This run uses the IHP SG13G2 PDK with a modified .lib file. The gates' delay, capacitance and power values were changed, so the results differ from those of the original IHP SG13G2. The other PDK files (.lef, .gds, wire RC) are unchanged.

===== config.mk =====
export PLATFORM = ihp-sg13g2
export DESIGN_NAME = bicubic_tap_window
export DESIGN_NICKNAME = d
export VERILOG_FILES = /design/src/rtl/bicubic_pkg.sv /design/src/rtl/bicubic_weight_rom.sv /design/src/rtl/bicubic_tap_window.sv
export SDC_FILE = /design/constraint.sdc
export NUM_CORES = 1
export LEC_CHECK = 0
export ABC_AREA = 1
export BUFFER_PORTS_ARGS = -buffer_cell sg13g2_buf_2
export CORE_ASPECT_RATIO = 0.5
export CORE_UTILIZATION = 49
export DETAILED_ROUTE_END_ITERATION = 8
export GPL_ROUTABILITY_DRIVEN = 0
export HOLD_SLACK_MARGIN = 0.08
export LIB_FILES = /design/modified/sg13g2_stdcell_typ_1p20V_25C.lib
export PLACE_DENSITY = 0.75
export SYNTH_ARGS = -nofsm -noshare
export SYNTH_HDL_FRONTEND = slang
export SYNTH_SLANG_ARGS = --single-unit

===== constraint.sdc =====
create_clock -name clk -period 1 [get_ports clk]
set_input_delay 0.05 -clock clk [delete_from_list [all_inputs] [get_ports clk]]
set_output_delay 0.05 -clock clk [all_outputs]
set_load 0.02 [all_outputs]

===== src/rtl/bicubic_pkg.sv =====
// Shared definitions for the bicubic tap window: pixel and weight widths,
// window controller state encodings and the per-phase weight table.
package bicubic_pkg;

  localparam int unsigned PIX_W = 9;
  localparam int unsigned WGT_W = 4;
  localparam int unsigned TAPS  = 4;

  typedef enum logic [1:0] {
    ST_FILL  = 2'd0,
    ST_EMIT  = 2'd1,
    ST_FLUSH = 2'd2
  } tap_state_e;

  // Weights are sign-magnitude {sign,mag[2:0]}, indexed [phase][tap] with tap 0 = w1 (x-1).
  localparam logic [WGT_W-1:0] W_TAB [4][4] = '{
    '{4'h0, 4'h7, 4'h0, 4'h0},
    '{4'hB, 4'h6, 4'h4, 4'h9},
    '{4'h9, 4'h5, 4'h5, 4'h9},
    '{4'h9, 4'h4, 4'h6, 4'hB}
  };

  // Packs one table row as {w4,w3,w2,w1} so w1 lands in the low nibble.
  function automatic logic [TAPS*WGT_W-1:0] pack_weights(input logic [1:0] idx);
    return {W_TAB[idx][3], W_TAB[idx][2], W_TAB[idx][1], W_TAB[idx][0]};
  endfunction

endpackage


===== src/rtl/bicubic_weight_rom.sv =====
// Phase-to-weight lookup for the tap window. Pure combinational.
// The table holds four phase rows; for other upscale factors each phase is
// mapped onto the nearest-below quarter position (phase*4/SCALE).
module bicubic_weight_rom
  import bicubic_pkg::*;
#(
  parameter int unsigned SCALE = 4
) (
  input  logic [2:0]             phase_i,
  output logic [TAPS*WGT_W-1:0]  weights_o
);

  logic [4:0] phaseX4;
  logic [4:0] quarter;

  // Scale the phase into table rows and fetch the packed weight vector.
  always_comb begin
    phaseX4   = {phase_i, 2'b00};
    quarter   = phaseX4 / 5'(SCALE);
    weights_o = pack_weights(2'(quarter));
  end

endmodule


===== src/rtl/bicubic_tap_window.sv =====
// Streaming 4-tap window generator for one bicubic axis pass.
// Collects line pixels into a shift window with edge replication at both ends
// and, for every centre pixel, presents SCALE windows {x-1,x,x+1,x+2} along
// with the phase weights. Optional stall counter: define
// BICUBIC_TAP_STALL_CNT_EN to add the stall_cnt output.
module bicubic_tap_window #(
  parameter int unsigned SCALE = 4,
  parameter int unsigned PIX_W = 9
) (
  input  logic               clk,
  input  logic               rst_n,
  input  logic               in_valid,
  output logic               in_ready,
  input  logic [PIX_W-1:0]   in_data,
  input  logic               in_sol,
  input  logic               in_eol,
  output logic               out_valid,
  input  logic               out_ready,
  output logic [4*PIX_W-1:0] out_pixels,
  output logic [15:0]        out_weights,
  output logic [2:0]         out_phase,
  output logic               out_sol,
  output logic               out_eol
`ifdef BICUBIC_TAP_STALL_CNT_EN
  ,
  output logic [15:0]        stall_cnt
`endif
);

  import bicubic_pkg::*;

  tap_state_e         state_q, state_d;
  logic [2:0]         fill_q, fill_d;
  logic [1:0]         pend_q, pend_d;
  logic [2:0]         phase_q, phase_d;
  logic               firstCentre_q, firstCentre_d;
  logic               eolSeen_q, eolSeen_d;
  logic [4*PIX_W-1:0] win_q, win_d;
  logic [15:0]        weights_q, weights_d;
  logic [15:0]        romWeights;
  logic [PIX_W-1:0]   lastPix;
  logic               accept;
  logic               lastPhase;

  bicubic_weight_rom #(
    .SCALE(SCALE)
  ) u_weight_rom (
    .phase_i   (phase_d),
    .weights_o (romWeights)
  );

  assign in_ready    = (state_q == ST_FILL);
  assign accept      = in_valid && in_ready;
  assign lastPix     = win_q[4*PIX_W-1 -: PIX_W];
  assign lastPhase   = (phase_q == 3'(SCALE - 1));
  assign out_valid   = (state_q == ST_EMIT);
  assign out_pixels  = win_q;
  assign out_weights = weights_q;
  assign out_phase   = phase_q;
  assign out_sol     = out_valid && (phase_q == 3'd0) && firstCentre_q;
  assign out_eol     = out_valid && lastPhase && eolSeen_q && (pend_q == 2'd0);

  // Weights only reload when a window is about to be presented, so they stay
  // at their reset value until the first window and freeze during a stall.
  assign weights_d = (state_d == ST_EMIT) ? romWeights : weights_q;

  // Window controller: fill the shift window, emit SCALE phases per centre,
  // then replicate the last pixel twice at end of line to finish the edge.
  always_comb begin
    state_d       = state_q;
    fill_d        = fill_q;
    pend_d        = pend_q;
    phase_d       = phase_q;
    firstCentre_d = firstCentre_q;
    eolSeen_d     = eolSeen_q;
    win_d         = win_q;
    case (state_q)
      ST_FILL: begin
        if (accept) begin
          if (in_sol) begin
            win_d         = {in_data, in_data, {(2*PIX_W){1'b0}}};
            fill_d        = 3'd2;
            firstCentre_d = 1'b1;
            eolSeen_d     = in_eol;
            pend_d        = in_eol ? 2'd2 : 2'd0;
            phase_d       = 3'd0;
            state_d       = in_eol ? ST_FLUSH : ST_FILL;
          end else if (fill_q != 3'd0) begin
            win_d  = {in_data, win_q[4*PIX_W-1:PIX_W]};
            fill_d = fill_q + 3'd1;
            if (in_eol) begin
              eolSeen_d = 1'b1;
              pend_d    = 2'd2;
            end
            if (fill_q == 3'd3) begin
              state_d = ST_EMIT;
            end else if (in_eol) begin
              state_d = ST_FLUSH;
            end
          end
        end
      end
      ST_FLUSH: begin
        win_d   = {lastPix, win_q[4*PIX_W-1:PIX_W]};
        phase_d = 3'd0;
        if (pend_q != 2'd0) begin
          pend_d = pend_q - 2'd1;
        end
        if (fill_q >= 3'd3) begin
          fill_d  = 3'd4;
          state_d = ST_EMIT;
        end else begin
          fill_d = fill_q + 3'd1;
        end
      end
      ST_EMIT: begin
        if (out_ready) begin
          if (lastPhase) begin
            phase_d       = 3'd0;
            firstCentre_d = 1'b0;
            if (pend_q != 2'd0) begin
              state_d = ST_FLUSH;
            end else begin
              state_d = ST_FILL;
              if (eolSeen_q) begin
                fill_d    = 3'd0;
                eolSeen_d = 1'b0;
              end else begin
                fill_d = 3'd3;
              end
            end
          end else begin
            phase_d = phase_q + 3'd1;
          end
        end
      end
      default: begin
        state_d = ST_FILL;
      end
    endcase
  end

  // State, window and output registers with synchronous active-low reset.
  always_ff @(posedge clk) begin
    if (!rst_n) begin
      state_q       <= ST_FILL;
      fill_q        <= 3'd0;
      pend_q        <= 2'd0;
      phase_q       <= 3'd0;
      firstCentre_q <= 1'b0;
      eolSeen_q     <= 1'b0;
      win_q         <= '0;
      weights_q     <= '0;
    end else begin
      state_q       <= state_d;
      fill_q        <= fill_d;
      pend_q        <= pend_d;
      phase_q       <= phase_d;
      firstCentre_q <= firstCentre_d;
      eolSeen_q     <= eolSeen_d;
      win_q         <= win_d;
      weights_q     <= weights_d;
    end
  end

`ifdef BICUBIC_TAP_STALL_CNT_EN
  logic [15:0] stallCnt_q;

  // Count cycles a window waits on downstream, saturating at all ones.
  always_ff @(posedge clk) begin
    if (!rst_n) begin
      stallCnt_q <= 16'h0000;
    end else if (out_valid && !out_ready && (stallCnt_q != 16'hFFFF)) begin
      stallCnt_q <= stallCnt_q + 16'h0001;
    end
  end

  assign stall_cnt = stallCnt_q;
`endif

endmodule


===== ihp-sg13g2_excerpts/config.mk =====
# Excerpt of ihp-sg13g2/config.mk
# The design's config.mk overrides what is set with ?=.
export DONT_USE_CELLS += \
sg13g2_lgcp_1 \
sg13g2_sighold \
sg13g2_slgcp_1 \
sg13g2_dfrbp_2
export IO_PLACER_V ?= Metal2
export IO_PLACER_H ?= Metal3
export CORE_MARGIN ?= 17.5
export PLACE_DENSITY ?= 0.65
export MIN_ROUTING_LAYER    ?= Metal2
export MAX_ROUTING_LAYER    ?= Metal5

===== ihp-sg13g2_excerpts/tech.lef =====
# Excerpt of ihp-sg13g2/lef/sg13g2_tech.lef
LAYER Metal1
  TYPE ROUTING ;
  DIRECTION HORIZONTAL ;
  PITCH 0.42 ;
  WIDTH 0.16 ;
END Metal1
LAYER Metal2
  TYPE ROUTING ;
  DIRECTION VERTICAL ;
  PITCH 0.48 ;
  WIDTH 0.20 ;
END Metal2
LAYER Metal3
  TYPE ROUTING ;
  DIRECTION HORIZONTAL ;
  PITCH 0.42 ;
  WIDTH 0.20 ;
END Metal3
LAYER Metal4
  TYPE ROUTING ;
  DIRECTION VERTICAL ;
  PITCH 0.48 ;
  WIDTH 0.20 ;
END Metal4
LAYER Metal5
  TYPE ROUTING ;
  DIRECTION HORIZONTAL ;
  PITCH 0.42 ;
  WIDTH 0.20 ;
END Metal5
# Excerpt of ihp-sg13g2/lef/sg13g2_stdcell.lef
SITE CoreSite
  CLASS CORE ;
  SIZE 0.48 BY 3.78 ;
END CoreSite

===== ihp-sg13g2_excerpts/setRC.tcl =====
# Excerpt of ihp-sg13g2/setRC.tcl
# Resistance in kohm and capacitance in pF, per um of wire. Final timing uses extracted values instead.
set_layer_rc -layer Metal2 -resistance 2.53519E-03 -capacitance 1.69121E-04
set_layer_rc -layer Metal3 -resistance 1.54329E-03 -capacitance 1.82832E-04
set_layer_rc -layer Metal4 -resistance 6.31424E-04 -capacitance 1.66454E-04
set_layer_rc -layer Metal5 -resistance 6.84051E-04 -capacitance 8.57431E-05
set_wire_rc -signal -resistance 2.07259E-03 -capacitance 1.73072E-04
set_wire_rc -clock -resistance 2.48603E-03 -capacitance 1.44812E-04

===== ihp-sg13g2_excerpts/modified/cells.lib =====
/* modified .lib (not the original values) */
/* An excerpt, not the whole library; the values are the modified ones that the flow read. Cells:
   for some kinds of gate, the type with the most instances after synthesis (run 1). It also covers
   part of the worst setup path after synthesis (run 1). Some of that path's arcs have their delay
   table, with only the index points near the path's slews and loads. Further tables are examples,
   with their first few index points only. Other cells, attributes and tables are omitted. */
/* /design/modified/sg13g2_stdcell_typ_1p20V_25C.lib (modified) */
library (sg13g2_stdcell_typ_1p20V_25C) {
  delay_model : table_lookup;
  capacitive_load_unit (1,pf);
  leakage_power_unit : "1pW";
  time_unit : "1ns";
  voltage_unit : "1V";
  input_threshold_pct_fall : 50;
  input_threshold_pct_rise : 50;
  nom_voltage : 1.2;
  output_threshold_pct_fall : 50;
  output_threshold_pct_rise : 50;
  slew_lower_threshold_pct_fall : 20;
  slew_lower_threshold_pct_rise : 20;
  slew_upper_threshold_pct_fall : 80;
  slew_upper_threshold_pct_rise : 80;
  power_lut_template (POWER_7x7ds1) {
    variable_1 : input_transition_time;
    variable_2 : total_output_net_capacitance;
  }
  lu_table_template (TIMING_DELAY_7x7ds1) {
    variable_1 : input_net_transition;
    variable_2 : total_output_net_capacitance;
  }
  power_lut_template (passive_POWER_7x1ds1) {
    variable_1 : input_transition_time;
  }
  cell (sg13g2_a21oi_1) {
    area : 9.072;
    cell_leakage_power : 67.5414;
    pin (Y) {
      direction : "output";
      function : "!((A1*A2)+B1)";
      max_capacitance : 0.3;
      timing () {
        related_pin : "A1";
        timing_sense : negative_unate;
        timing_type : combinational;
        cell_rise (TIMING_DELAY_7x7ds1) {
          index_1 ("0.0186, 0.0966, 0.174");
          index_2 ("0.001, 0.0234, 0.039");
          values ( \
            "0.0426883, 0.16262, 0.24455", \
            "0.0661095, 0.192157, 0.274473", \
            "0.0789303, 0.216991, 0.300355" \
          );
        }
      }
      internal_power () {
        related_pin : "B1";
        rise_power (POWER_7x7ds1) {
          index_1 ("0.0186, 0.0966, 0.174");
          index_2 ("0.001, 0.0234");
          values ( \
            "0.00116853, 0.00140168", \
            "0.00113756, 0.00127201", \
            "0.0012178, 0.00123212" \
          );
        }
      }
    }
    pin (A1) {
      direction : "input";
      capacitance : 0.00352629;
    }
    pin (A2) {
      direction : "input";
      capacitance : 0.0035679;
    }
    pin (B1) {
      direction : "input";
      capacitance : 0.0033676;
    }
  }
  cell (sg13g2_and2_1) {
    area : 9.072;
    cell_leakage_power : 89.4465;
    pin (X) {
      direction : "output";
      function : "(A*B)";
      max_capacitance : 0.3;
      timing () {
        related_pin : "A";
        timing_sense : positive_unate;
        timing_type : combinational;
        cell_rise (TIMING_DELAY_7x7ds1) {
          index_1 ("0.0186, 0.0966");
          index_2 ("0.001, 0.0234, 0.039");
          values ( \
            "0.0437563, 0.0891541, 0.117998", \
            "0.0650016, 0.111042, 0.139836" \
          );
        }
      }
    }
    pin (A) {
      direction : "input";
      capacitance : 0.00246628;
    }
    pin (B) {
      direction : "input";
      capacitance : 0.00246004;
    }
  }
  cell (sg13g2_buf_1) {
    area : 7.2576;
    cell_leakage_power : 69.4997;
    pin (X) {
      direction : "output";
      function : "A";
      max_capacitance : 0.3;
    }
    pin (A) {
      direction : "input";
      capacitance : 0.00219549;
    }
  }
  cell (sg13g2_buf_8) {
    area : 23.5872;
    pin (X) {
      direction : "output";
      function : "A";
      max_capacitance : 2.4;
      timing () {
        related_pin : "A";
        timing_sense : positive_unate;
        timing_type : combinational;
        cell_fall (TIMING_DELAY_7x7ds1) {
          index_1 ("0.0966, 0.174");
          index_2 ("0.001, 0.1872");
          values ( \
            "0.0751485, 0.125213", \
            "0.0937028, 0.145391" \
          );
        }
      }
    }
    pin (A) {
      direction : "input";
      capacitance : 0.00830881;
    }
  }
  cell (sg13g2_dfrbpq_1) {
    area : 48.9888;
    cell_leakage_power : 270.573;
    pin (Q) {
      direction : "output";
      function : "IQ";
      max_capacitance : 0.3;
      timing () {
        related_pin : "CLK";
        timing_sense : non_unate;
        timing_type : rising_edge;
        cell_rise (TIMING_DELAY_7x7ds1) {
          index_1 ("0.0186, 0.0966, 0.174");
          index_2 ("0.039, 0.0648");
          values ( \
            "0.291359, 0.370416", \
            "0.333447, 0.412111", \
            "0.361538, 0.440189" \
          );
        }
      }
    }
    pin (CLK) {
      direction : "input";
      capacitance : 0.00365598;
      internal_power () {
        rise_power (passive_POWER_7x1ds1) {
          index_1 ("0.0186, 0.0966, 0.174");
          values ( \
            "0.00695948, 0.00671611, 0.00673275" \
          );
        }
      }
    }
    pin (D) {
      direction : "input";
      capacitance : 0.0018739;
    }
    pin (RESET_B) {
      direction : "input";
      capacitance : 0.00671439;
    }
    ff (IQ,IQN) {
      clear : "RESET_B'";
      clocked_on : "CLK";
      next_state : "D";
    }
  }
  cell (sg13g2_inv_1) {
    area : 5.4432;
    cell_leakage_power : 25.2013;
    pin (Y) {
      direction : "output";
      function : "!(A)";
      max_capacitance : 0.3;
      timing () {
        related_pin : "A";
        timing_sense : negative_unate;
        timing_type : combinational;
        cell_rise (TIMING_DELAY_7x7ds1) {
          index_1 ("0.0186, 0.0966, 0.174");
          index_2 ("0.001, 0.0234");
          values ( \
            "0.01748, 0.0721624", \
            "0.0338584, 0.108272", \
            "0.0420404, 0.136876" \
          );
        }
      }
    }
    pin (A) {
      direction : "input";
      capacitance : 0.00324022;
    }
  }
  cell (sg13g2_nand2_1) {
    area : 7.2576;
    cell_leakage_power : 30.0609;
    pin (Y) {
      direction : "output";
      function : "!(A*B)";
      max_capacitance : 0.3;
    }
    pin (A) {
      direction : "input";
      capacitance : 0.00375171;
    }
    pin (B) {
      direction : "input";
      capacitance : 0.00387156;
    }
  }
  cell (sg13g2_nand2_2) {
    area : 10.8864;
    pin (Y) {
      direction : "output";
      function : "!(A*B)";
      max_capacitance : 0.6;
      timing () {
        related_pin : "A";
        timing_sense : negative_unate;
        timing_type : combinational;
        cell_rise (TIMING_DELAY_7x7ds1) {
          index_1 ("0.0186, 0.0966, 0.174");
          index_2 ("0.001, 0.0468");
          values ( \
            "0.0147203, 0.062419", \
            "0.0280598, 0.0931334", \
            "0.0345051, 0.117333" \
          );
        }
      }
    }
    pin (A) {
      direction : "input";
      capacitance : 0.00726911;
    }
    pin (B) {
      direction : "input";
      capacitance : 0.00742707;
    }
  }
  cell (sg13g2_nor2_1) {
    area : 7.2576;
    cell_leakage_power : 46.4372;
    pin (Y) {
      direction : "output";
      function : "!(A+B)";
      max_capacitance : 0.3;
      internal_power () {
        related_pin : "B";
        rise_power (POWER_7x7ds1) {
          index_1 ("0.0186, 0.0966");
          index_2 ("0.001, 0.0234, 0.039");
          values ( \
            "0.00120234, 0.00142722, 0.00142857", \
            "0.00115744, 0.00129088, 0.00131" \
          );
        }
      }
    }
    pin (A) {
      direction : "input";
      capacitance : 0.00279743;
    }
    pin (B) {
      direction : "input";
      capacitance : 0.00268554;
    }
  }
  cell (sg13g2_nor2_2) {
    area : 10.8864;
    pin (Y) {
      direction : "output";
      function : "!(A+B)";
      max_capacitance : 0.3;
      timing () {
        related_pin : "B";
        timing_sense : negative_unate;
        timing_type : combinational;
        cell_fall (TIMING_DELAY_7x7ds1) {
          index_1 ("0.174, 0.3294");
          index_2 ("0.0234, 0.039, 0.0648, 0.108");
          values ( \
            "0.102706, 0.128769, 0.164129, 0.214969", \
            "0.136822, 0.171576, 0.21822, 0.281082" \
          );
        }
      }
    }
    pin (A) {
      direction : "input";
      capacitance : 0.00533905;
    }
    pin (B) {
      direction : "input";
      capacitance : 0.00515597;
    }
  }
  cell (sg13g2_nor3_2) {
    area : 16.3296;
    pin (Y) {
      direction : "output";
      function : "!(A+B+C)";
      max_capacitance : 0.6;
      timing () {
        related_pin : "B";
        timing_sense : negative_unate;
        timing_type : combinational;
        cell_rise (TIMING_DELAY_7x7ds1) {
          index_1 ("0.0186, 0.0966");
          index_2 ("0.001, 0.0468");
          values ( \
            "0.0588747, 0.245149", \
            "0.0812117, 0.271624" \
          );
        }
      }
    }
    pin (A) {
      direction : "input";
      capacitance : 0.00529891;
    }
    pin (B) {
      direction : "input";
      capacitance : 0.00529166;
    }
    pin (C) {
      direction : "input";
      capacitance : 0.0051261;
    }
  }
  cell (sg13g2_o21ai_1) {
    area : 9.072;
    cell_leakage_power : 75.984;
    pin (Y) {
      direction : "output";
      function : "!((A1+A2)*B1)";
      max_capacitance : 0.3;
      timing () {
        related_pin : "A1";
        timing_sense : negative_unate;
        timing_type : combinational;
        cell_rise (TIMING_DELAY_7x7ds1) {
          index_1 ("0.0186, 0.0966");
          index_2 ("0.001, 0.0234, 0.039");
          values ( \
            "0.0561469, 0.187847, 0.278027", \
            "0.0800926, 0.215067, 0.305484" \
          );
        }
      }
    }
    pin (A1) {
      direction : "input";
      capacitance : 0.00380985;
    }
    pin (A2) {
      direction : "input";
      capacitance : 0.00377488;
    }
    pin (B1) {
      direction : "input";
      capacitance : 0.00362688;
    }
  }
  cell (sg13g2_tiehi) {
    area : 7.2576;
    cell_leakage_power : 44.1302;
    pin (L_HI) {
      direction : "output";
      function : "1";
    }
  }
}

The following results are with the modified .lib, not the original.
Cells and area after synthesis (run 1), for the excerpt's cell types

Instances and area:

| cell type        | count | area (sq um) |
|---|---|---|
| dfrbpq_1         | 55    | 2,694.4 |
| nor2_1           | 47    | 341.1 |
| nand2_1          | 46    | 333.8 |
| a21oi_1          | 41    | 372.0 |
| o21ai_1          | 25    | 226.8 |
| inv_1            | 17    | 92.5 |
| buf_1            | 15    | 108.9 |
| nand2_2          | 12    | 130.6 |
| and2_1           | 8     | 72.6 |
| nor2_2           | 6     | 65.3 |
| buf_8            | 5     | 117.9 |
| nor3_2           | 4     | 65.3 |
| tiehi            | 1     | 7.3 |
| other types (14) | 79    | 767.4 |
| all cells        | 361   | 5,396.0 |

Cell delays on the worst setup path before layout (run 1)

Ideal clock, no wire load.

Kind: register to register
Launch clock arrival: 0.0000 ns

Arcs:

| cell type | timing arc | transitions  | slew at the input (ns) | fanout | load (pF) | arc delay (ns) |
|---|---|---|---|---|---|---|
| dfrbpq_1  | CLK -> Q   | rise -> rise | 0.0000                 | 7      | 0.0406    | 0.2864 |
| nor2_2    | B -> Y     | rise -> fall | 0.1894                 | 5      | 0.0415    | 0.1366 |
| nand2_2   | A -> Y     | fall -> rise | 0.0962                 | 3      | 0.0102    | 0.0410 |
| nand3_1   | C -> Y     | rise -> fall | 0.0327                 | 2      | 0.0206    | 0.1305 |
| buf_8     | A -> X     | fall -> fall | 0.1369                 | 10     | 0.0395    | 0.0953 |
| nor2_2    | B -> Y     | fall -> rise | 0.0258                 | 4      | 0.0104    | 0.0566 |
| nor2_1    | B -> Y     | rise -> fall | 0.0571                 | 1      | 0.0053    | 0.0407 |
| nor3_2    | B -> Y     | fall -> rise | 0.0340                 | 1      | 0.0019    | 0.0668 |

Data arrival time: 0.8539 ns
Data required time: 0.8630 ns
Setup slack: 0.0091 ns

The following results are with the modified .lib, not the original.
==> results of run 1 <==
==> power by group through the flow <==
stage	Combinational (mW)	Clock, mW	Sequential (mW)
final	2.13	1.23	2.60
after global routing	2.37	1.34	2.66
after CTS	2.09	1.27	2.60
after detailed placement	2.07	0	2.61
after global placement	2.05	0	2.60
after floorplan	1.21	0	2.80
==> area by class of cell <==
type / count / area [µm²]
inverters: 23 / 147
multi-input cells: 256 / 2250
flip-flops and latches: 55 / 2700
fillers: 582 / 3820
repair buffers: 118 / 1050
clock buffers: 10 / 227
tie cells: 59 / 428
==> state kept, by name (all words and copies together), names as in the netlist <==
register,cells
out_pixels,36
eolSeen_q,1
firstCentre_q,1
out_phase,3
fill_q,3
out_weights,7
pend_q,2
state_q,2
==> stage by stage <==
step	util	instances	total power, mW	worst slack, ps
floorplan	-	418	4.01	9.06
global placement	0.612	507	4.65	-53.4
detailed placement	0.612	507	4.68	-22.3
CTS	0.633	517	5.95	9.42
global route	0.640	521	6.37	-12.5
finish	0.640	521	5.96	56.0
==> metal layers <==
metal   up-vias  GRT usage  share of wire
Metal5        -          0         0.0028
Metal1     1486          -              -
Metal4        3   0.000225          0.013
Metal3       31      0.126           0.46
Metal2     1169      0.174           0.53
==> cells by family (layout without fill, tap and decap cells) <==
family / after synthesis / count (layout) / share of synthesized area
buf+inv: 48 / 151 / 0.0854
other cells: 2 / 59 / 0.00269
compound gates: 68 / 68 / 0.115
simple gates: 188 / 188 / 0.298
flops: 55 / 55 / 0.499
==> what timing repair did <==
action / CTS / global route
cloned: 0 / 0
endpoints found under the setup margin: 2 / 36
hold endpoints to repair: 0 / 0
hold buffers: 0 / 0
pin swaps: 0 / 7
resized for setup: 1 / 12
setup buffers: 0 / 4
==> worst max-delay path, delay by kind of cell (launching register included) <==
kind	cells	cell delay, ps
flip-flops	1	230
buffers and inverters	4	210
AND/OR/NAND/NOR	8	380
==> cells in the final DEF, fill, tap and decap left out, types with 8 or more instances in the layout <==
| master | synthesis | final |
|---|---|---|
| sg13g2_buf_2 | 3 | 80 |
| sg13g2_tiehi | 1 | 55 |
| sg13g2_dfrbpq_1 | 55 | 52 |
| sg13g2_nand2_1 | 46 | 46 |
| sg13g2_nor2_1 | 47 | 44 |
| sg13g2_a21oi_1 | 41 | 41 |
| sg13g2_buf_1 | 15 | 35 |
| sg13g2_nor3_1 | 32 | 31 |
| sg13g2_o21ai_1 | 25 | 25 |
| sg13g2_inv_1 | 17 | 17 |
| sg13g2_nand3_1 | 15 | 15 |
| sg13g2_nand2_2 | 12 | 12 |
| sg13g2_buf_8 | 5 | 12 |
| sg13g2_nand2b_1 | 11 | 11 |
| sg13g2_nor2_2 | 6 | 9 |
| sg13g2_and2_1 | 8 | 8 |
==> path summary, 6_finish.rpt <==
path                                 end  slack, ps  cells after the start
max               fill_q[0]$_SDFFE_PN0P_         60                     12
min          out_pixels[27]$_SDFFE_PN0P_         90                      3
max reg2reg       fill_q[0]$_SDFFE_PN0P_         60                     12
min reg2reg  out_weights[4]$_SDFFE_PN0P_        290                      2
==> out/results.env, run 1 <==
STATUS='finished, final reports clean'
FIN_AREA_UM2=6800
WORST_SETUP_PATH_END_KIND='flop'
FIN_NETS=537
FINALCRITICALPERIOD_PS=944
TAP_CELLS=0
ACTUAL_SLEW_AT_THE_WORST_MAX_SLEW_PIN_PS=149
CTS.REPORTEDPATHS.CLKPINSLEW_PS=30
DIE_W_UM=183
TIMING.CRITICAL_PATH.SLOWEST_CELL_DELAY_PS=230
FLOORPLAN.DIE_AREA_UM2=20000
ARR_TIME_CRIT_PATH_PS=940
FLOORPLAN.ROWS=19
GRT_PASS1_WL_UM=17000
TIMING_WORST_SETUP_PATH_TYPE='reg2reg'
CRITICAL_PATH.MOST_COMMON_CELL='sg13g2_nand2_1'
TIMING.CLOCK.SKEW_PS=1.89
SYNTHESIS.AREA_UM2=5400
CELLLEAKAGEPOWER_nW=190
LAYOUT-DRIVE-GT1-SHARE=0.248
CLOCK_LATENCY_PS=130
GLOBALROUTETOTALUTIL=0.0738
PEAKVDDDROP_V=0.0138
FINAL_HOLD_VIOL_COUNT=0
PORTBUFFERS=69
INITIAL_ANTENNA_VIOLATION_COUNT=0
POSTSYNTHAREAPERCELL_UM2=14.9
DRT_FIRST_PASS_ITERS=4
CLOCKROOTBUFFER='sg13g2_buf_8'
CRITICAL-PATH-SLOWEST-CELL='sg13g2_dfrbpq_2'
TOP_PORTS=74
WORSTPATHREQUIRED_PS=1000
COMB_POWER_SHARE=0.357
FMAXACHIEVABLE_GHz=1.06
GRT_MAX_DEGREE=9
SYNTH_FLOP_TYPE='sg13g2_dfrbpq_1'
POSTSYNTHREGISTERBITS=55
CORE-AREA_UM2=10600
REPORT.FINAL.SETUP_VIOL=0
TIMING.SLEW.HEADROOM=0.940
ROUTED-WL-METAL3_UM=4960
SYNTH.YOSYS.WARNINGS=1
P_SW_mW=2.25
HOLD_PATH_CLASS='in2reg'
ROUTED_WIRELENGTH_UM=10800
WORST_HOLD_STARTPOINT='in_data[0]'
POST_SYNTH_NUM_CELL_TYPES=27
CRITPATHLAUNCHTYPE='flop'
CELLPOWERDENSITY_nW_PER_UM2=876
CTS.SINK_COUNT=55
N_ANTENNA_CELL=0
POWER_FRAC_CLOCK=0.207
POSTROUTEANTENNANETS=0
DRT_ITER0_DRCS=127
NETSWITCHINGFRACTION=0.377
TIMING_MAX_TRANSITION_VIOLATIONS_FINAL=0
YS_TOP_CELLS_BY_COUNT='sg13g2_dfrbpq_1, sg13g2_nor2_1, sg13g2_nand2_1'
YOSYSTOPAREACELLSHARE=0.499
WORST-PATH-MAX-FANOUT=7
MAX_CAP_VIOL_COUNT=0
DETAIL_ROUTE.VIAS_PER_CELL=5.16
GR-TOTAL-OVERFLOW=0
ROUTE.METAL4.WL_UM=137
PLACED_AREA_UM2=6500
SYN-INSTANCE-COUNT=361
TRITONCTS='built'
DRT-METAL2-WL_UM=5680
WORST_SETUP_PATH_STARTPOINT='state_q[1]$_SDFF_PN0_'
MAX_FANOUT_VIOLATION_COUNT=0
TIMING.RR.START='state_q[1]$_SDFF_PN0_'
DP_HPWL_UM=8730
ROUTED-VIA-COUNT=2689
GRT_PASS1_VIAS=2810
FIN_WORST_HOLD_SLACK_PS=94.3
INTERNAL_POWER_mW=3.71
SYNTHDOMINANTAREACELLTYPE='sg13g2_dfrbpq_1'
DRC=0
TRITONCTS.NUM_BUFFERS=9
YOSYSSEQAREASHARE=0.499
FINALCRITPERIODSHARE=0.944
CLK_PATH_BUF_DEPTH=2
SYNTH.MOST_COMMON_CELL='sg13g2_dfrbpq_1'
SYNTH_TOP_CELLS_BY_AREA='sg13g2_dfrbpq_1, sg13g2_a21oi_1, sg13g2_nor2_1, sg13g2_nand2_1, sg13g2_nor3_1'
DIE_H_UM=109
START_UTIL=0.508
CTSHTREEMAXLEVEL=3
AREAGROWTHSYNTHTOFINISH_PCT=26.0
PWR-SHARE-SEQ=0.436
WIRE_PER_INST_UM=20.7
TIMING.SETUP.TNS_PS=0
PATH_CELLS='buf_8 > inv_4 > nand2_2 > inv_4 > nand2_1 > nand3_1 > buf_1 > nor2_2 > nand2b_1 > nand2_1 > nand2_1 > nor2b_2'
Power figures use the tool's default switching activity.
==> run 2, diff against run 1 <==
- CORE_UTILIZATION: 49 -> 55
- PLACE_DENSITY: 0.75 -> 0.8
- clock period: 1 -> 0.98 ns (I/O delays scaled with it)
The following results are with the modified .lib, not the original.
==> out/results.env, run 2 (synthesized netlist as in run 1, its figures left out) <==
STATUS='finished, final reports clean'
CLK_PATH_BUF_DEPTH=2
CRITICAL_PATH.MOST_COMMON_CELL='sg13g2_nand2_2'
DIE_H_UM=105
LAYOUT-DRIVE-GT1-SHARE=0.268
CELLLEAKAGEPOWER_nW=130
CTS.REPORTEDPATHS.CLKPINSLEW_PS=30
CTS.SINK_COUNT=55
WIRE_PER_INST_UM=20.6
POSTROUTEANTENNANETS=0
CELLPOWERDENSITY_nW_PER_UM2=904
FIN_TOTAL_PWR_mW=6.35
WORST_R2R_PATH_DEPTH=10
WORSTPATHREQUIRED_PS=980
FINALCRITICALPERIOD_PS=954
TAP_CELLS=0
DIE_W_UM=175
MOSTFREQUENTLAYOUTCELL='sg13g2_buf_2'
TRITONCTS.NUM_BUFFERS=9
WORST_HOLD_STARTPOINT='in_data[5]'
TIMING.CRITICAL_PATH.SLOWEST_CELL_DELAY_PS=230
FIN_WORST_HOLD_SLACK_PS=90.2
GRT_PASS1_WL_UM=16900
INITIAL_ANTENNA_VIOLATION_COUNT=0
TIMING_WORST_SETUP_PATH_TYPE='reg2reg'
FINAL_HOLD_VIOL_COUNT=0
GLOBALROUTETOTALUTIL=0.0796
WORST-PATH-MAX-FANOUT=5
AREAGROWTHSYNTHTOFINISH_PCT=30.2
N_ANTENNA_CELL=0
GRT_MAX_DEGREE=9
FMAXACHIEVABLE_GHz=1.05
TIMING.SETUP.TNS_PS=0
REPORT.FINAL.SETUP_VIOL=0
FLIP_FLOP_COUNT_OF_THE_LARGEST_REGISTER_AFTER_LAYOUT=36
TRITONCTS='built'
TIMING.RR.START='state_q[1]$_SDFF_PN0_'
START_UTIL=0.568
MIN_PATH_CELLS=3
GRT_SETUP_UNREPAIRED='true'
WORST_SETUP_PATH_END_KIND='flop'
MOST-COMMON-LAYOUT-CELLS='sg13g2_buf_2, sg13g2_tiehi, sg13g2_dfrbpq_1'
CRITICAL-PATH-SLOWEST-CELL='sg13g2_dfrbpq_2'
HOLD_PATH_CLASS='in2reg'
DRT_FIRST_PASS_ITERS=4
FINALCRITPERIODSHARE=0.973
TIMING.SLEW.HEADROOM=0.934
PORTBUFFERS=69
CRITPATHLAUNCHTYPE='flop'
ARR_TIME_CRIT_PATH_PS=960
TIMING_MAX_TRANSITION_VIOLATIONS_FINAL=0
TOP_PORTS=74
MAX_CAP_VIOL_COUNT=0
FLOORPLAN.DIE_AREA_UM2=18400
MAX_FANOUT_VIOLATION_COUNT=0
CLOCKROOTBUFFER='sg13g2_buf_8'
DRT_ITER0_DRCS=164
DETAIL_ROUTE.VIAS_PER_CELL=5.23
DRC=0
TIMING.CLOCK.SKEW_PS=3.53
CTSHTREEMAXLEVEL=3
FLOORPLAN.ROWS=18
REG2REG_TO='out_weights[13]$_SDFFE_PN0P_'
GR-TOTAL-OVERFLOW=0
ACTUAL_SLEW_AT_THE_WORST_MAX_SLEW_PIN_PS=167
ROUTED-VIA-COUNT=2807
DP_HPWL_UM=8670
PATH_CELLS='nor2_2 > buf_1 > nand2_2 > nor2_2 > nand2_2 > nand2_2 > nand2_2 > inv_2 > nand2_1 > nand2_1'
MIN_DELAY_WORST_ENDPOINT='out_pixels[32]$_SDFFE_PN0P_'
FIN_NETS=547
REGISTER_TO_REGISTER_SETUP_SLACK_PS=30
ROUTED_WIRELENGTH_UM=11000
POST_LAYOUT_UTILIZATION_OF_THE_CORE=0.739
PEAKVDDDROP_V=0.00784
CLOCK_LATENCY_PS=130
GRT_PASS1_VIAS=2763
CORE-AREA_UM2=9500
-- run 2: worst max-delay path by stage --
stage / start / end / slack [ps] / depth (start not counted)
floorplan: out_phase[0]$_SDFF_PN0_ / out_weights[13]$_SDFFE_PN0P_ / 60 / 9
global placement: state_q[0]$_SDFF_PN0_ / out_weights[13]$_SDFFE_PN0P_ / 30 / 11
detailed placement: state_q[1]$_SDFF_PN0_ / out_pixels[30]$_SDFFE_PN0P_ / 10 / 7
CTS: state_q[1]$_SDFF_PN0_ / out_pixels[30]$_SDFFE_PN0P_ / 2 / 7
global route: state_q[1]$_SDFF_PN0_ / out_weights[1]$_SDFFE_PN0P_ / -60 / 10
finish: state_q[1]$_SDFF_PN0_ / out_weights[13]$_SDFFE_PN0P_ / 30 / 10
-- run 2: final cells by class --
type                    count  area [µm²]
clock buffers              16         270
inverters                  23         152
repair buffers            128        1190
multi-input cells         256        2290
fillers                   458        2480
flip-flops and latches     55        2700
tie cells                  59         428
-- run 2: layer usage --
layer   global-route usage  wire length, µm
Metal2               0.202             5970
Metal3               0.127             4700
Metal4                   0              335
Metal5                   0               28
-- run 2: worst max-delay path: cells and delay by family, from the launching register on --
kind	cells	cell delay [ps]
AND/OR/NAND/NOR	8	450
flip-flops	1	230
buffers and inverters	2	130
-- run 2: timing repair --
item,in CTS,in global routing
setup endpoints to repair,0,44
gates resized for setup,0,24
setup buffers,0,9
hold buffers,0,0
-- run 2: through the flow --
step           setup slack, ps  cells  instance area [µm²]
2_1_floorplan             56.6    418                 5810
4_1_cts                   2.28    528                 6860
3_5_place_dp              11.6    512                 6590
5_1_grt                  -57.6    537                 7020
6_report                  26.1    537                 7020
3_3_place_gp              31.4    512                 6590
-- run 2: power breakdown --
| part | internal, mW | total [mW] | switching, mW |
|---|---|---|---|
| registers | 2.38 | 2.65 | 0.270 |
| logic | 0.842 | 2.34 | 1.50 |
| clock network | 0.724 | 1.36 | 0.631 |
| total | 3.95 | 6.35 | 2.40 |
==> run 3, diff against run 2 <==
- CORE_ASPECT_RATIO: 0.5 -> 0.8
- RECOVER_POWER: not set -> 25
The following results are with the modified .lib, not the original.
==> out/results.env, run 3 (synthesized netlist as in run 1, its figures left out) <==
NETSWITCHINGFRACTION=0.402
CTS.REPORTEDPATHS.CLKPINSLEW_PS=40
MIN_PATH_CELLS=4
WORSTPATHREQUIRED_PS=1020
ROUTED-WL-METAL3_UM=5160
INITIAL_ANTENNA_VIOLATION_COUNT=0
POWER_FRAC_CLOCK=0.163
PEAKVDDDROP_V=0.0151
FIN_NETS=566
DRC=0
MAX_FANOUT_VIOLATION_COUNT=0
ROUTED_WIRELENGTH_UM=12300
TIMING_WORST_SETUP_PATH_TYPE='reg2reg'
FINALWORSTSETUPSLACK_PS=-19.3
AREAGROWTHSYNTHTOFINISH_PCT=33.5
PORTBUFFERS=69
TIMING.RR.START='state_q[1]$_SDFF_PN0_'
CRITPATHLAUNCHTYPE='flop'
GRT_MAX_DEGREE=9
FLIP_FLOP_COUNT_OF_THE_LARGEST_REGISTER_AFTER_LAYOUT=36
POST_LAYOUT_NONFILLER_INSTANCES=556
WORST_R2R_PATH_DEPTH=8
TIMING.SLEW.HEADROOM=0.928
DRT-METAL2-WL_UM=6480
FIN_WORST_HOLD_SLACK_PS=125
ACTUAL_SLEW_AT_THE_WORST_MAX_SLEW_PIN_PS=181
GLOBALROUTETOTALUTIL=0.0883
DIE_H_UM=124
REG2REG_TO='pend_q[0]$_SDFFE_PN0P_'
CTSHTREEMAXLEVEL=3
DRT_ITER0_DRCS=195
TRITONCTS='built'
TOP_SIGNAL_LAYER_USED='Metal5'
DETAIL_ROUTE.VIAS_PER_CELL=5.51
MOSTFREQUENTLAYOUTCELL='sg13g2_buf_1'
PLACED_AREA_UM2=6550
TRITONCTS.NUM_BUFFERS=9
WORST_SETUP_PATH_END_KIND='flop'
CLK_PATH_BUF_DEPTH=2
WIRE_PER_INST_UM=22.1
P_SW_mW=2.46
FLOORPLAN.DIE_AREA_UM2=18000
FINAL_HOLD_VIOL_COUNT=0
INTERNAL_POWER_mW=3.65
POST-PLACE-CELLS=509
FIN_AREA_UM2=7200
PWR-SHARE-SEQ=0.434
START_UTIL=0.562
FILLCELLCOUNT=460
CLOCKROOTBUFFER='sg13g2_buf_4'
ROUTED-VIA-COUNT=3066
REPORT.FINAL.SETUP_VIOL=2
DIE_W_UM=146
FLOORPLAN.ROWS=23
POSTROUTEANTENNANETS=0
FINALCRITICALPERIOD_PS=999
WORST-PATH-MAX-FANOUT=8
ARR_TIME_CRIT_PATH_PS=1040
CORE-AREA_UM2=9600
TAP_CELLS=0
GR-TOTAL-OVERFLOW=0
CELLLEAKAGEPOWER_nW=126
TOP_PORTS=74
GRT_PASS1_WL_UM=18300
WORST_HOLD_STARTPOINT='in_eol'
TIMING_MAX_TRANSITION_VIOLATIONS_FINAL=0
HOLD_PATH_CLASS='in2reg'
GRT_SETUP_UNREPAIRED='true'
TIMING.CLOCK.SKEW_PS=8.06
CLOCK_LATENCY_PS=180
FINALCRITPERIODSHARE=1.02
GRT_PASS1_VIAS=2926
DRT_FIRST_PASS_ITERS=4
CTS.SINK_COUNT=55
MAX_CAP_VIOL_COUNT=0
COMB_POWER_SHARE=0.403
MIN_DELAY_WORST_ENDPOINT='pend_q[1]$_SDFFE_PN0P_'
MOST-COMMON-LAYOUT-CELLS='sg13g2_buf_1, sg13g2_buf_2, sg13g2_tiehi'
REGISTER_TO_REGISTER_SETUP_SLACK_PS=-20
ROUTE.METAL4.WL_UM=643
LAYOUT-DRIVE-GT1-SHARE=0.243
PRECTSSETUPSLACK_PS=5.25
N_ANTENNA_CELL=0
STATUS='complete, but fails checks'
DP_HPWL_UM=9080
FMAXACHIEVABLE_GHz=1.00
FAILING_CHECKS='negative setup slack'
CELLPOWERDENSITY_nW_PER_UM2=849
## run 3: cell count changes in the layout (fill, tap and decap cells not counted), moves of 7 or more
cell	change
sg13g2_buf_1	+32
sg13g2_dlygate4sd3_1	+11
sg13g2_buf_2	-23
sg13g2_buf_4	+7
sg13g2_buf_8	-8
## run 3: how the worst max path moves through the flow
stage / from / to / depth (start not counted)
2_1_floorplan: out_phase[0]$_SDFF_PN0_ / out_weights[13]$_SDFFE_PN0P_ / 9
3_3_place_gp: state_q[0]$_SDFF_PN0_ / fill_q[1]$_SDFFE_PN0P_ / 10
3_5_place_dp: state_q[1]$_SDFF_PN0_ / out_pixels[0]$_SDFFE_PN0P_ / 7
4_1_cts: fill_q[2]$_SDFFE_PN0P_ / out_weights[13]$_SDFFE_PN0P_ / 12
5_1_grt: state_q[1]$_SDFF_PN0_ / pend_q[0]$_SDFFE_PN0P_ / 8
6_report: state_q[1]$_SDFF_PN0_ / pend_q[0]$_SDFFE_PN0P_ / 8
## run 3: power groups by stage
| stage | Sequential (mW) | Clock, mW | Combinational, mW |
|---|---|---|---|
| 5_1_grt | 2.70 | 1.10 | 2.72 |
| 3_5_place_dp | 2.66 | 0 | 2.23 |
| 4_1_cts | 2.64 | 1.02 | 2.27 |
| 2_1_floorplan | 2.85 | 0 | 1.24 |
| 3_3_place_gp | 2.63 | 0 | 2.17 |
| 6_report | 2.65 | 0.999 | 2.46 |
## run 3: area by class of cell
type	count	area [µm²]	area share
Clock buffer	16	189	0.0262
Inverter	23	156	0.0217
Multi-Input combinational cell	256	2340	0.325
Sequential cell	55	2700	0.375
Tie cell	59	428	0.0595
Timing Repair Buffer	147	1380	0.192
## run 3: per-stage QoR
stage	TNS [ps]	total power [mW]	utilization
6_report	-31.7	6.11	0.750
4_1_cts	0	5.93	0.722
3_3_place_gp	0	4.80	0.682
5_1_grt	-667	6.52	0.750
3_5_place_dp	0	4.89	0.682
2_1_floorplan	0	4.09	-
## run 3: worst max-delay path, stage by stage, from the launching register on
cell and delay [ps]:
sg13g2_dfrbpq_2 250, sg13g2_nor2_2 60, sg13g2_nand2_2 30, sg13g2_nand3_1 160, sg13g2_buf_2 110, sg13g2_buf_8 60
sg13g2_nor2_2 60, sg13g2_nor2_1 50, sg13g2_nor3_2 80
## run 3: per-layer routing
| metal | vias up | track usage |
|---|---|---|
| Metal3 | 128 | 0.134 |
| Metal5 | - | 0 |
| Metal1 | 1556 | - |
| Metal4 | 4 | 0 |
| Metal2 | 1378 | 0.231 |
## run 3: repair_timing
item	4_1_cts	5_1_grt
pin swaps	1	8
cloned	0	0
endpoints found under the setup margin	8	40
setup buffers	0	21
hold buffers	11	0
resized for setup	4	37
hold endpoints to repair	18	0
